**config.mk**
```make
export PLATFORM = asap7
export DESIGN_NAME = count_seq_ctrl
export DESIGN_NICKNAME = d
export VERILOG_FILES = /design/src/rtl/count_seq_pkg.sv /design/src/rtl/count_seq_prescaler.sv /design/src/rtl/count_seq_ctrl.sv
export SDC_FILE = /design/constraint.sdc
export NUM_CORES = 1
export LEC_CHECK = 0
export BUFFER_PORTS_ARGS = -buffer_cell BUFx2_ASAP7_75t_R
export CORE_MARGIN = 1.5
export CORE_UTILIZATION = 51
export CORNER = TC
export CTS_CLUSTER_DIAMETER = 20
export CTS_CLUSTER_SIZE = 8
export DETAILED_ROUTE_END_ITERATION = 12
export PLACE_DENSITY_LB_ADDON = 0.08
export SYNTH_ARGS = -nofsm -noshare
export SYNTH_HDL_FRONTEND = slang
export SYNTH_HIERARCHICAL = 1
export SYNTH_MINIMUM_KEEP_SIZE = 0
export SYNTH_SLANG_ARGS = --single-unit
```
**constraint.sdc**
```tcl
# times in ps, capacitances in fF
create_clock -name clk -period 340 [get_ports clk]
set_clock_uncertainty 20 [all_clocks]
set_input_delay 68 -clock clk [delete_from_list [all_inputs] [get_ports clk]]
set_output_delay 68 -clock clk [all_outputs]
set_load 5 [all_outputs]
```
**src/rtl/count_seq_pkg.sv**
```systemverilog
// Shared definitions for the counter sequencer: opcodes, state encoding,
// counting modes and configuration reset defaults.
package count_seq_pkg;

    localparam logic [2:0] OP_START      = 3'd0;
    localparam logic [2:0] OP_STOP       = 3'd1;
    localparam logic [2:0] OP_RESUME     = 3'd2;
    localparam logic [2:0] OP_CLEAR      = 3'd3;
    localparam logic [2:0] OP_LOAD_LIMIT = 3'd4;
    localparam logic [2:0] OP_LOAD_DIV   = 3'd5;
    localparam logic [2:0] OP_SET_MODE   = 3'd6;
    localparam logic [2:0] OP_NOP        = 3'd7;

    typedef enum logic [1:0] {
        ST_IDLE = 2'd0,
        ST_RUN  = 2'd1,
        ST_HOLD = 2'd2,
        ST_DONE = 2'd3
    } state_e;

    localparam logic MODE_WRAP    = 1'b0;
    localparam logic MODE_ONESHOT = 1'b1;

    localparam logic [7:0] LIMIT_RST = 8'hFF;
    localparam logic [7:0] DIV_RST   = 8'h00;

endpackage

```
**src/rtl/count_seq_prescaler.sv**
```systemverilog
// Programmable prescaler: counts 0..div while running and raises tick on the
// match. Freeze holds the count, reload returns it to zero.
module count_seq_prescaler
    import count_seq_pkg::*;
#(
    parameter int DIV_W = 8
) (
    input  logic       clk,
    input  logic       rst_n,
    input  logic       div_we,
    input  logic [7:0] div_wdata,
    input  logic       run,
    input  logic       freeze,
    input  logic       reload,
    output logic       tick
);

    logic [DIV_W-1:0] div_r;
    logic [DIV_W-1:0] pre_r;

    // A freshly written div only affects the compare on the following cycle;
    // a count already past it rolls through the full range before matching.
    assign tick = run && (pre_r == div_r);

    // Divide register.
    always_ff @(posedge clk) begin
        if (!rst_n) begin
            div_r <= DIV_W'(DIV_RST);
        end else if (div_we) begin
            div_r <= DIV_W'(div_wdata);
        end else begin
            div_r <= div_r;
        end
    end

    // Prescaler count: reload beats freeze beats advance; parked at zero otherwise.
    always_ff @(posedge clk) begin
        if (!rst_n) begin
            pre_r <= {DIV_W{1'b0}};
        end else if (reload) begin
            pre_r <= {DIV_W{1'b0}};
        end else if (freeze) begin
            pre_r <= pre_r;
        end else if (run) begin
            pre_r <= pre_r + DIV_W'(1);
        end else begin
            pre_r <= {DIV_W{1'b0}};
        end
    end

endmodule

```
**src/rtl/count_seq_ctrl.sv**
```systemverilog
// Command-driven sequencer for the output counter: decodes commands, paces
// increments through the prescaler and enforces the terminal count.
module count_seq_ctrl
    import count_seq_pkg::*;
#(
    parameter int CNT_W = 8,
    parameter int DIV_W = 8
) (
    input  logic             clk,
    input  logic             rst_n,
    input  logic             cmd_valid,
    input  logic [2:0]       cmd_op,
    input  logic [7:0]       cmd_data,
    output logic             cmd_ready,
    input  logic [CNT_W-1:0] count_in,
    output logic             cnt_inc,
    output logic             cnt_clr,
    output logic [1:0]       state,
    output logic             done,
    output logic             wrap_pulse
);

    state_e           state_r;
    logic             done_r;
    logic             ready_r;
    logic [CNT_W-1:0] limit_r;
    logic             mode_r;

    logic cmd_acc_s;
    logic start_s, stop_s, resume_s, clear_s;
    logic ld_lim_s, ld_div_s, set_mode_s;
    logic tick_s, fire_s, at_lim_s;

    assign cmd_ready = ready_r & rst_n;
    assign cmd_acc_s = cmd_valid & cmd_ready;
    assign state     = state_r;
    assign done      = done_r;

    // Command decode; STOP and RESUME only count in the state they act on.
    always_comb begin
        start_s    = 1'b0;
        stop_s     = 1'b0;
        resume_s   = 1'b0;
        clear_s    = 1'b0;
        ld_lim_s   = 1'b0;
        ld_div_s   = 1'b0;
        set_mode_s = 1'b0;
        if (cmd_acc_s) begin
            case (cmd_op)
                OP_START:      start_s    = 1'b1;
                OP_STOP:       stop_s     = (state_r == ST_RUN);
                OP_RESUME:     resume_s   = (state_r == ST_HOLD);
                OP_CLEAR:      clear_s    = 1'b1;
                OP_LOAD_LIMIT: ld_lim_s   = 1'b1;
                OP_LOAD_DIV:   ld_div_s   = 1'b1;
                OP_SET_MODE:   set_mode_s = 1'b1;
                default:       start_s    = 1'b0;
            endcase
        end else begin
            start_s = 1'b0;
        end
    end

    count_seq_prescaler #(
        .DIV_W (DIV_W)
    ) u_prescaler (
        .clk       (clk),
        .rst_n     (rst_n),
        .div_we    (ld_div_s),
        .div_wdata (cmd_data),
        .run       (state_r == ST_RUN),
        .freeze    ((state_r == ST_HOLD) | stop_s),
        .reload    (start_s | clear_s | (tick_s & ~stop_s)),
        .tick      (tick_s)
    );

    // A state-changing command in the same cycle swallows the tick.
    assign fire_s   = tick_s & ~(start_s | stop_s | clear_s);
    assign at_lim_s = (count_in == limit_r);

    // Datapath strobes; clear always dominates increment.
    always_comb begin
        cnt_inc    = 1'b0;
        cnt_clr    = 1'b0;
        wrap_pulse = 1'b0;
        if (!rst_n) begin
            cnt_clr = 1'b1;
        end else if (start_s || clear_s) begin
            cnt_clr = 1'b1;
        end else if (fire_s && !at_lim_s) begin
            cnt_inc = 1'b1;
        end else if (fire_s && (mode_r == MODE_WRAP)) begin
            cnt_clr    = 1'b1;
            wrap_pulse = 1'b1;
        end else begin
            cnt_inc = 1'b0;
        end
    end

    // Sequencer FSM with registered done and ready.
    always_ff @(posedge clk) begin
        if (!rst_n) begin
            state_r <= ST_IDLE;
            done_r  <= 1'b0;
            ready_r <= 1'b0;
        end else begin
            ready_r <= ~cmd_acc_s;
            if (start_s || resume_s) begin
                state_r <= ST_RUN;
                done_r  <= 1'b0;
            end else if (clear_s) begin
                state_r <= ST_IDLE;
                done_r  <= 1'b0;
            end else if (stop_s) begin
                state_r <= ST_HOLD;
                done_r  <= 1'b0;
            end else if (fire_s && at_lim_s && (mode_r == MODE_ONESHOT)) begin
                state_r <= ST_DONE;
                done_r  <= 1'b1;
            end else begin
                state_r <= state_r;
                done_r  <= (state_r == ST_DONE);
            end
        end
    end

    // Limit and mode configuration registers.
    always_ff @(posedge clk) begin
        if (!rst_n) begin
            limit_r <= CNT_W'(LIMIT_RST);
            mode_r  <= MODE_WRAP;
        end else begin
            if (ld_lim_s) begin
                limit_r <= CNT_W'(cmd_data);
            end else begin
                limit_r <= limit_r;
            end
            if (set_mode_s) begin
                mode_r <= cmd_data[0];
            end else begin
                mode_r <= mode_r;
            end
        end
    end

endmodule
```
==> summary.md, run 1 <==
| Metric | Value |
|---|---|
| Status | `finished, violations left` |
| Failing checks | `negative setup slack` |
| M3 routed wirelength | `202 microns` |
| Post-synthesis sequential area ratio | `approximately two fifths` |
| Leading area contributor after synthesis | `DFFHQNx1` |
| Number of global-route vias before repair | `1,738` |
| Post-synthesis cell type count | `25` |
| Die height | `9.58 microns` |
| Largest net degree at the start of global routing | `17` |
| Peak fanout along the critical path | `3` |
| Hold path depth | `2` |
| Pre-antenna DRT Iters | `2` |
| FMAX | `2380 MHz` |
| Highest Signal Layer | `M5` |
| H-Tree Depth | `2` |
| Crit path cell chain | `INVx1 -> OA222x2 -> AND5x1 -> AND4x1 -> OA31x2 -> AND3x4 -> AND2x4 -> BUFx6f` |
| Leakage dissipation | `33.0 nW` |
| Worst setup margin | `-79.3 ps` |
| Period minus WS final | `between 400 and 500 ps` |
| CP Launch Type | `flip-flop` |
| Worst Path Required | `252 ps` |
| P&R area growth vs syn | `37.1%` |
| Max incr delay on CP | `58 ps` |
| Total GRT Usage | `around 6%` |
| Power Dens Cells | `around 7100 nW/um^2` |
| Antenna cell count | `0` |
| Worst hold path class | `primary input to flip-flop` |
| DRC Markers | `0` |
| Filler cell count | `189` |
| Synth top area share | `38.3%` |
| Layout cell share with drive strength beyond 1 | `55.9%` |
| Clock Latency Late Sink | `51 ps` |
| Core area | `between 40 and 50 sq um` |
| GPL Wtd Cong | `0.501` |
| Power Total | `213 uW` |
| YS warnings | `33` |
| DRT iter0 DRCs | `26` |
| I/O pin count | `29` |
| CP Capture Type | `output port` |
| HPWL after DPL | `343 microns` |
| Root buffer cell | `BUFx2` |
| Synth Net Count | `189` |
| Clock buffer count from CTS | `5` |
| Slew HR | `61.6%` |
| CP Class | `flip-flop to output port` |
| Aggregate global routing overflow | `0` |
| Die Wd | `9.58 microns` |
| Rows | `23` |
| Max-Cap Viols | `0` |
| Hold Slack | `about 26 ps` |
| PortBufs | `28` |
| CTS tree | `built` |
| Most common cell in the synthesized netlist | `DFFHQNx1` |
| Critical-path top delay cell | `DFFHQNx1` |
| VDD IR max | `2450 uV` |
| M2 wire length | `around 160 microns` |
| Unrepaired setup endpoints after global routing | `true` |
| Commonest cells in the netlist | `DFFHQNx1 (29), NAND2x1 (25), INVx1 (13), OA211x2 (13)` |
| Utilization after layout | `74.6%` |
| DP Area | `28.6 sq um` |
| Setup Viol. Count Final | `3` |
| Asr flop ratio synth | `0%` |
| Final Cell Area | `30.3 sq um` |
| Dpl ws | `-35.4 ps` |
| Die area | `91.7 sq um` |
| First-pass GRT wire length | `703 microns` |
| Fin crit share | `123%` |
| Drt wl/cell | `1.48 microns` |
| Routed WL | `approximately 420 microns` |
| Gate Count Post-Synth | `167` |
| Post-synth top flop | `DFFHQNx1` |
| CP Data Arrival Time | `331 ps` |
| Vias/cell | `5.87` |
| Clock transition at path regs | `about 32 ps` |
| Via count | `between 1,500 and 2,000` |
| Nets | `between 200 and 300` |
| Mapped Area | `22.1 sq um` |
| Seq cells post-synth | `29` |
| Fin. max-slew vios | `0` |
| Max Buffers Root-to-Sink | `2` |
| Initial core utilization | `54.4%` |
| Worst r2r path cells | `8` |
| Antenna-violating nets left | `0` |
| Hold Fails Final Rpt | `0` |
| Top cells by area, synth | `DFFHQNx1 (38%), NAND2x1 (9.9%), XOR2x2 (8.0%)` |
| Clock Sinks | `29` |
| Worst-Margin Slew | `123 ps` |
| DR WL M4 | `roughly 30 microns` |
| Syn avg cell area | `0.132 sq um` |
cells in the final DEF, fill, tap and decap left out:
cell type / netlist / final
XOR2x2: 11 / 11
INVx3: 0 / 2
INVx8: 0 / 2
OR4x1: 2 / 2
AND3x4: 0 / 2
BUFx24: 0 / 1
AND2x2: 6 / 4
XNOR2x2: 4 / 4
OA31x2: 1 / 1
AO21x1: 9 / 9
AOI221x1: 1 / 1
INVx2: 2 / 1
INVx1: 13 / 11
AND4x1: 3 / 3
NOR2x1: 3 / 3
OA222x2: 1 / 1
OAI21x1: 3 / 3
OR3x1: 5 / 4
OA21x2: 4 / 4
BUFx6f: 0 / 4
NAND2x1: 25 / 25
AND3x1: 9 / 7
AOI21x1: 1 / 1
BUFx2: 4 / 30
OR5x1: 4 / 4
OA211x2: 13 / 13
BUFx4f: 0 / 1
DFFHQNx1: 29 / 29
OR2x2: 11 / 11
OR3x2: 0 / 1
AND2x4: 0 / 2
BUFx3: 1 / 37
AND5x1: 2 / 2
stage by stage:
step / instances / setup TNS [ps]
finish: 282 / -236
global route: 282 / -274
floorplan: 167 / -77.8
detailed placement: 272 / -259
global placement: 272 / -233
CTS: 282 / -253
critical path: cells and delay by family, from the launching register on:
kind                   cells  cell delay (ps)
AOI/OAI and AO/OA          2               69
DFF                        1               58
and+or+nand+nor            4              119
buffers and inverters      2               33
layout make-up:
type                            count  area, sq um  area share, %
Clock buffer                        7        0.919           3.04
Clock inverter                      1       0.0729          0.241
Inverter                           15        0.904           2.99
Multi-Input combinational cell    118         12.9           42.7
Sequential cell                    29         8.46           28.0
Tap cell                           46         1.34           4.43
Timing Repair Buffer               66         5.64           18.7
path summary, 6_finish.rpt:
kind	startpoint	to	slack, ps
max	u_prescaler/div_r[7]$_SDFFE_PN0P_	wrap_pulse	-79
min	cmd_data[5]	u_prescaler/div_r[5]$_SDFFE_PN0P_	26
max reg2reg	state[1]$_SDFFE_PP0P_	u_prescaler/pre_r[7]$_SDFFE_PP0N_	10
min reg2reg	limit_r[3]$_SDFFE_PN1P_	limit_r[3]$_SDFFE_PN1P_	51
state kept, by name (all words and copies together) (netlist names):
name and count:
ready_r 1, u_prescaler/div_r 8, done 1, u_prescaler/pre_r 8, limit_r 8, state 2
mode_r 1
metal layers:
layer	vias to the layer above	global-route usage [%]
M4	27	2.76
M1	710	-
M6	0	0
M7	-	0
M2	858	11.3
M3	61	12.3
M5	0	2.77
report_power, final:
| part | leakage [nW] | total [mW] | internal (mW) | switching [mW] |
|---|---|---|---|---|
| Clock | 1.27 | 0.0879 | 0.0506 | 0.0373 |
| Combinational | 25.4 | 0.0237 | 0.0133 | 0.0104 |
| Sequential | 6.30 | 0.102 | 0.101 | 0.000636 |
cell families (layout without fill, tap and decap cells):
family,Yosys count,count (layout),synth area share [%]
flip-flops,29,29,38.3
XOR/XNOR,15,15,10.9
buffers and inverters,20,89,4.82
AO/OA/AOI/OAI,33,33,17.1
AND/OR/NAND/NOR,70,70,28.9
timing repair:
item                                   CTS  global route
resized for setup                        9             3
setup buffers                            2             0
pin swaps                                4             4
endpoints found under the hold margin    0             0
hold buffers                             0             0
setup endpoints to repair                3             4
(Power assumes the default switching activity.)
==> run 2, diff against run 1 <==
--- a/config.mk
+++ b/config.mk
@@ -6,15 +6,13 @@
 export NUM_CORES = 1
 export LEC_CHECK = 0
 export BUFFER_PORTS_ARGS = -buffer_cell BUFx2_ASAP7_75t_R
-export CORE_MARGIN = 1.5
 export CORE_UTILIZATION = 51
 export CORNER = TC
 export CTS_CLUSTER_DIAMETER = 20
 export CTS_CLUSTER_SIZE = 8
 export DETAILED_ROUTE_END_ITERATION = 12
 export PLACE_DENSITY_LB_ADDON = 0.08
+export REMOVE_ABC_BUFFERS = 1
 export SYNTH_ARGS = -nofsm -noshare
 export SYNTH_HDL_FRONTEND = slang
-export SYNTH_HIERARCHICAL = 1
-export SYNTH_MINIMUM_KEEP_SIZE = 0
 export SYNTH_SLANG_ARGS = --single-unit
==> summary.md, run 2 <==
| Metric | Value |
|---|---|
| Status | `finished, violations left` |
| Failing checks | `negative setup slack` |
| Layout cell share with drive strength beyond 1 | `50.6%` |
| Leakage dissipation | `around 33 nW` |
| Max Buffers Root-to-Sink | `2` |
| Initial core utilization | `53.6%` |
| Pre-antenna DRT Iters | `4` |
| Worst hold path class | `primary input to flip-flop` |
| FMAX | `2670 MHz` |
| Gate Count Post-Synth | `193` |
| Die area | `~80 sq um` |
| Peak fanout along the critical path | `2` |
| Fin. max-slew vios | `0` |
| Top cells by area, synth | `DFFHQNx1 (34%), NAND2x1 (8.0%), OA211x2 (6.9%)` |
| Max-Cap Viols | `0` |
| Hold Slack | `22.5 ps` |
| Leading area contributor after synthesis | `DFFHQNx1` |
| Rows | `25` |
| CP Class | `flip-flop to output port` |
| P&R area growth vs syn | `26.4%` |
| Worst Path Required | `252 ps` |
| Power Dens Cells | `6840 nW/um^2` |
| VDD IR max | `approximately 2200 uV` |
| M3 routed wirelength | `242 microns` |
| DRT iter0 DRCs | `16` |
| PortBufs | `28` |
| Comb power frac | `approximately an eighth` |
| Clock buffer count from CTS | `5` |
| Commonest non-fill, non-tap cell in the layout | `BUFx3` |
| Routed WL | `481 microns` |
| DRC Markers | `0` |
| Die height | `9.03 microns` |
| HPWL after DPL | `373 microns` |
| Leading cell types in the layout, fill and taps excluded | `BUFx3 (34), BUFx2 (30), DFFHQNx1 (29), NAND2x1 (23)` |
| NetSw | `51.5 uW` |
| Antenna cell count | `0` |
| Dpl ws | `-6.63 ps` |
| Dpl cells | `279` |
| Number of global-route vias before repair | `1,902` |
| Die Wd | `approximately 9 microns` |
| Asr flop ratio synth | `0%` |
| CTS tree | `built` |
| Via count | `1,905` |
| CP Capture Type | `output port` |
| GPL Wtd Cong | `0.504` |
| Fin crit share | `110%` |
| Pint | `166 uW` |
| Aggregate global routing overflow | `0` |
| Mapped Area | `25.2 sq um` |
| Clock Latency Late Sink | `roughly 50 ps` |
| Clock Power Share | `40.9%` |
| Post-synth top flop | `DFFHQNx1` |
| Drt wl/cell | `1.59 microns` |
| Antenna-violating nets left | `0` |
| Worst-Margin Slew | `142 ps` |
| First-pass GRT wire length | `about 800 microns` |
| Most common cell in the synthesized netlist | `DFFHQNx1` |
| Sequential power share | `46.8%` |
| Largest net degree at the start of global routing | `17` |
| Synth top area share | `33.6%` |
| Non-Filler Instances | `303` |
| Vias/cell | `6.29` |
| Period minus WS final | `375 ps` |
| Root buffer cell | `BUFx2` |
| Largest registers | `limit_r: 8 flops, u_prescaler.div_r: 8 flops, u_prescaler.pre_r: 8 flops` |
| CP Data Arrival Time | `287 ps` |
| Hold Fails Final Rpt | `0` |
| Total GRT Usage | `7.77%` |
| DR WL M4 | `39 microns` |
| Commonest cells in the netlist | `DFFHQNx1 (29), NAND2x1 (23), AO21x1 (18), INVx1 (18), OA211x2 (15)` |
| Core area | `between 40 and 50 sq um` |
| H-Tree Depth | `2` |
| Seq cells post-synth | `29` |
| Setup Viol. Count Final | `3` |
| Worst setup margin | `-35.2 ps` |
| Clock transition at path regs | `roughly 32 ps` |
| I/O pin count | `29` |
| Slew HR | `a little under three fifths` |
| Switch share | `23.6%` |
| Fin Setup TNS | `-79.6 ps` |
| YS warnings | `1` |
| Nets | `274` |
| Unrepaired setup endpoints after global routing | `true` |
| Post-synthesis cell type count | `27` |
| CP Launch Type | `flip-flop` |
| Clock Sinks | `29` |
| M2 wire length | `180 microns` |
| Post-synthesis sequential area ratio | `33.6%` |
| Syn avg cell area | `0.131 sq um` |
==> run 2: changes by cell type after synthesis, moves of 3 or more <==
cell,delta
AND4x1,+6
AO21x1,+9
AO31x2,+3
AOI22x1,+3
INVx1,+5
NOR2x1,+4
OA21x2,+3
XNOR2x2,+5
==> run 2: kinds of logic after synthesis <==
family	Yosys count	share of synthesized area [%]
XOR/XNOR	19	12.2
AO/OA/AOI/OAI	51	23.6
AND/OR/NAND/NOR	69	25.2
buffers and inverters	25	5.50
flip-flops	29	33.6
==> run 2: path summary, 6_finish.rpt <==
check                                             start                                 to  slack (ps)  cells past startpoint
worst max register to register       ready_r$_SDFF_PN0_  u_prescaler.pre_r[3]$_SDFFE_PP0N_          60                      5
worst min register to register  limit_r[2]$_SDFFE_PN1P_            limit_r[2]$_SDFFE_PN1P_          52                      2
worst max-delay path            limit_r[7]$_SDFFE_PN1P_                         wrap_pulse         -35                      6
worst min-delay path                              rst_n                 ready_r$_SDFF_PN0_          23                      2
==> run 2: repair_timing <==
action	CTS	global route
setup buffers	13	3
setup endpoints to repair	3	3
pin swaps	2	2
hold buffers	0	0
endpoints found under the hold margin	0	0
gates resized for setup	3	0
==> run 2: power by group through the flow <==
stage	registers, mW	logic, mW	clock network [mW]
2_1_floorplan	0.107	0.0149	0
4_1_cts	0.102	0.0261	0.0894
3_5_place_dp	0.107	0.0253	0
3_3_place_gp	0.107	0.0250	0
5_1_grt	0.102	0.0279	0.0926
6_report	0.102	0.0268	0.0890
==> run 2: metal layers <==
layer  GRT usage [%]  part of all wire (%)  up-vias
M3              16.5                    50       90
M6                 0                     0        0
M1                 -                     -      784
M4              3.07                   8.1       24
M2              16.0                    37     1007
M5              2.07                   4.0        0
M7                 0                     0        -
==> run 2: critical path, cell delays in order, from the launching register on <==
cell      delay (ps)
DFFHQNx1          62
XOR2x2            38
AND4x1            35
AND2x2            23
AND3x1            28
AND3x1            26
BUFx3             24
==> run 2: layout make-up <==
class	instances	area (sq um)
clock buffers	7	0.919
repair buffers	59	4.80
inverters	18	0.787
flip-flops and latches	29	8.46
fillers	239	15.2
clock inverters	1	0.0729
well taps	50	1.46
multi-input cells	139	15.4
==> run 2: stage by stage <==
step / util, % / area, sq um / power [mW]
2_1_floorplan: - / 24.6 / 0.121
3_3_place_gp: 62.5 / 29.4 / 0.132
3_5_place_dp: 62.5 / 29.4 / 0.132
4_1_cts: 67.2 / 31.6 / 0.218
5_1_grt: 67.7 / 31.8 / 0.222
6_report: 67.7 / 31.8 / 0.218
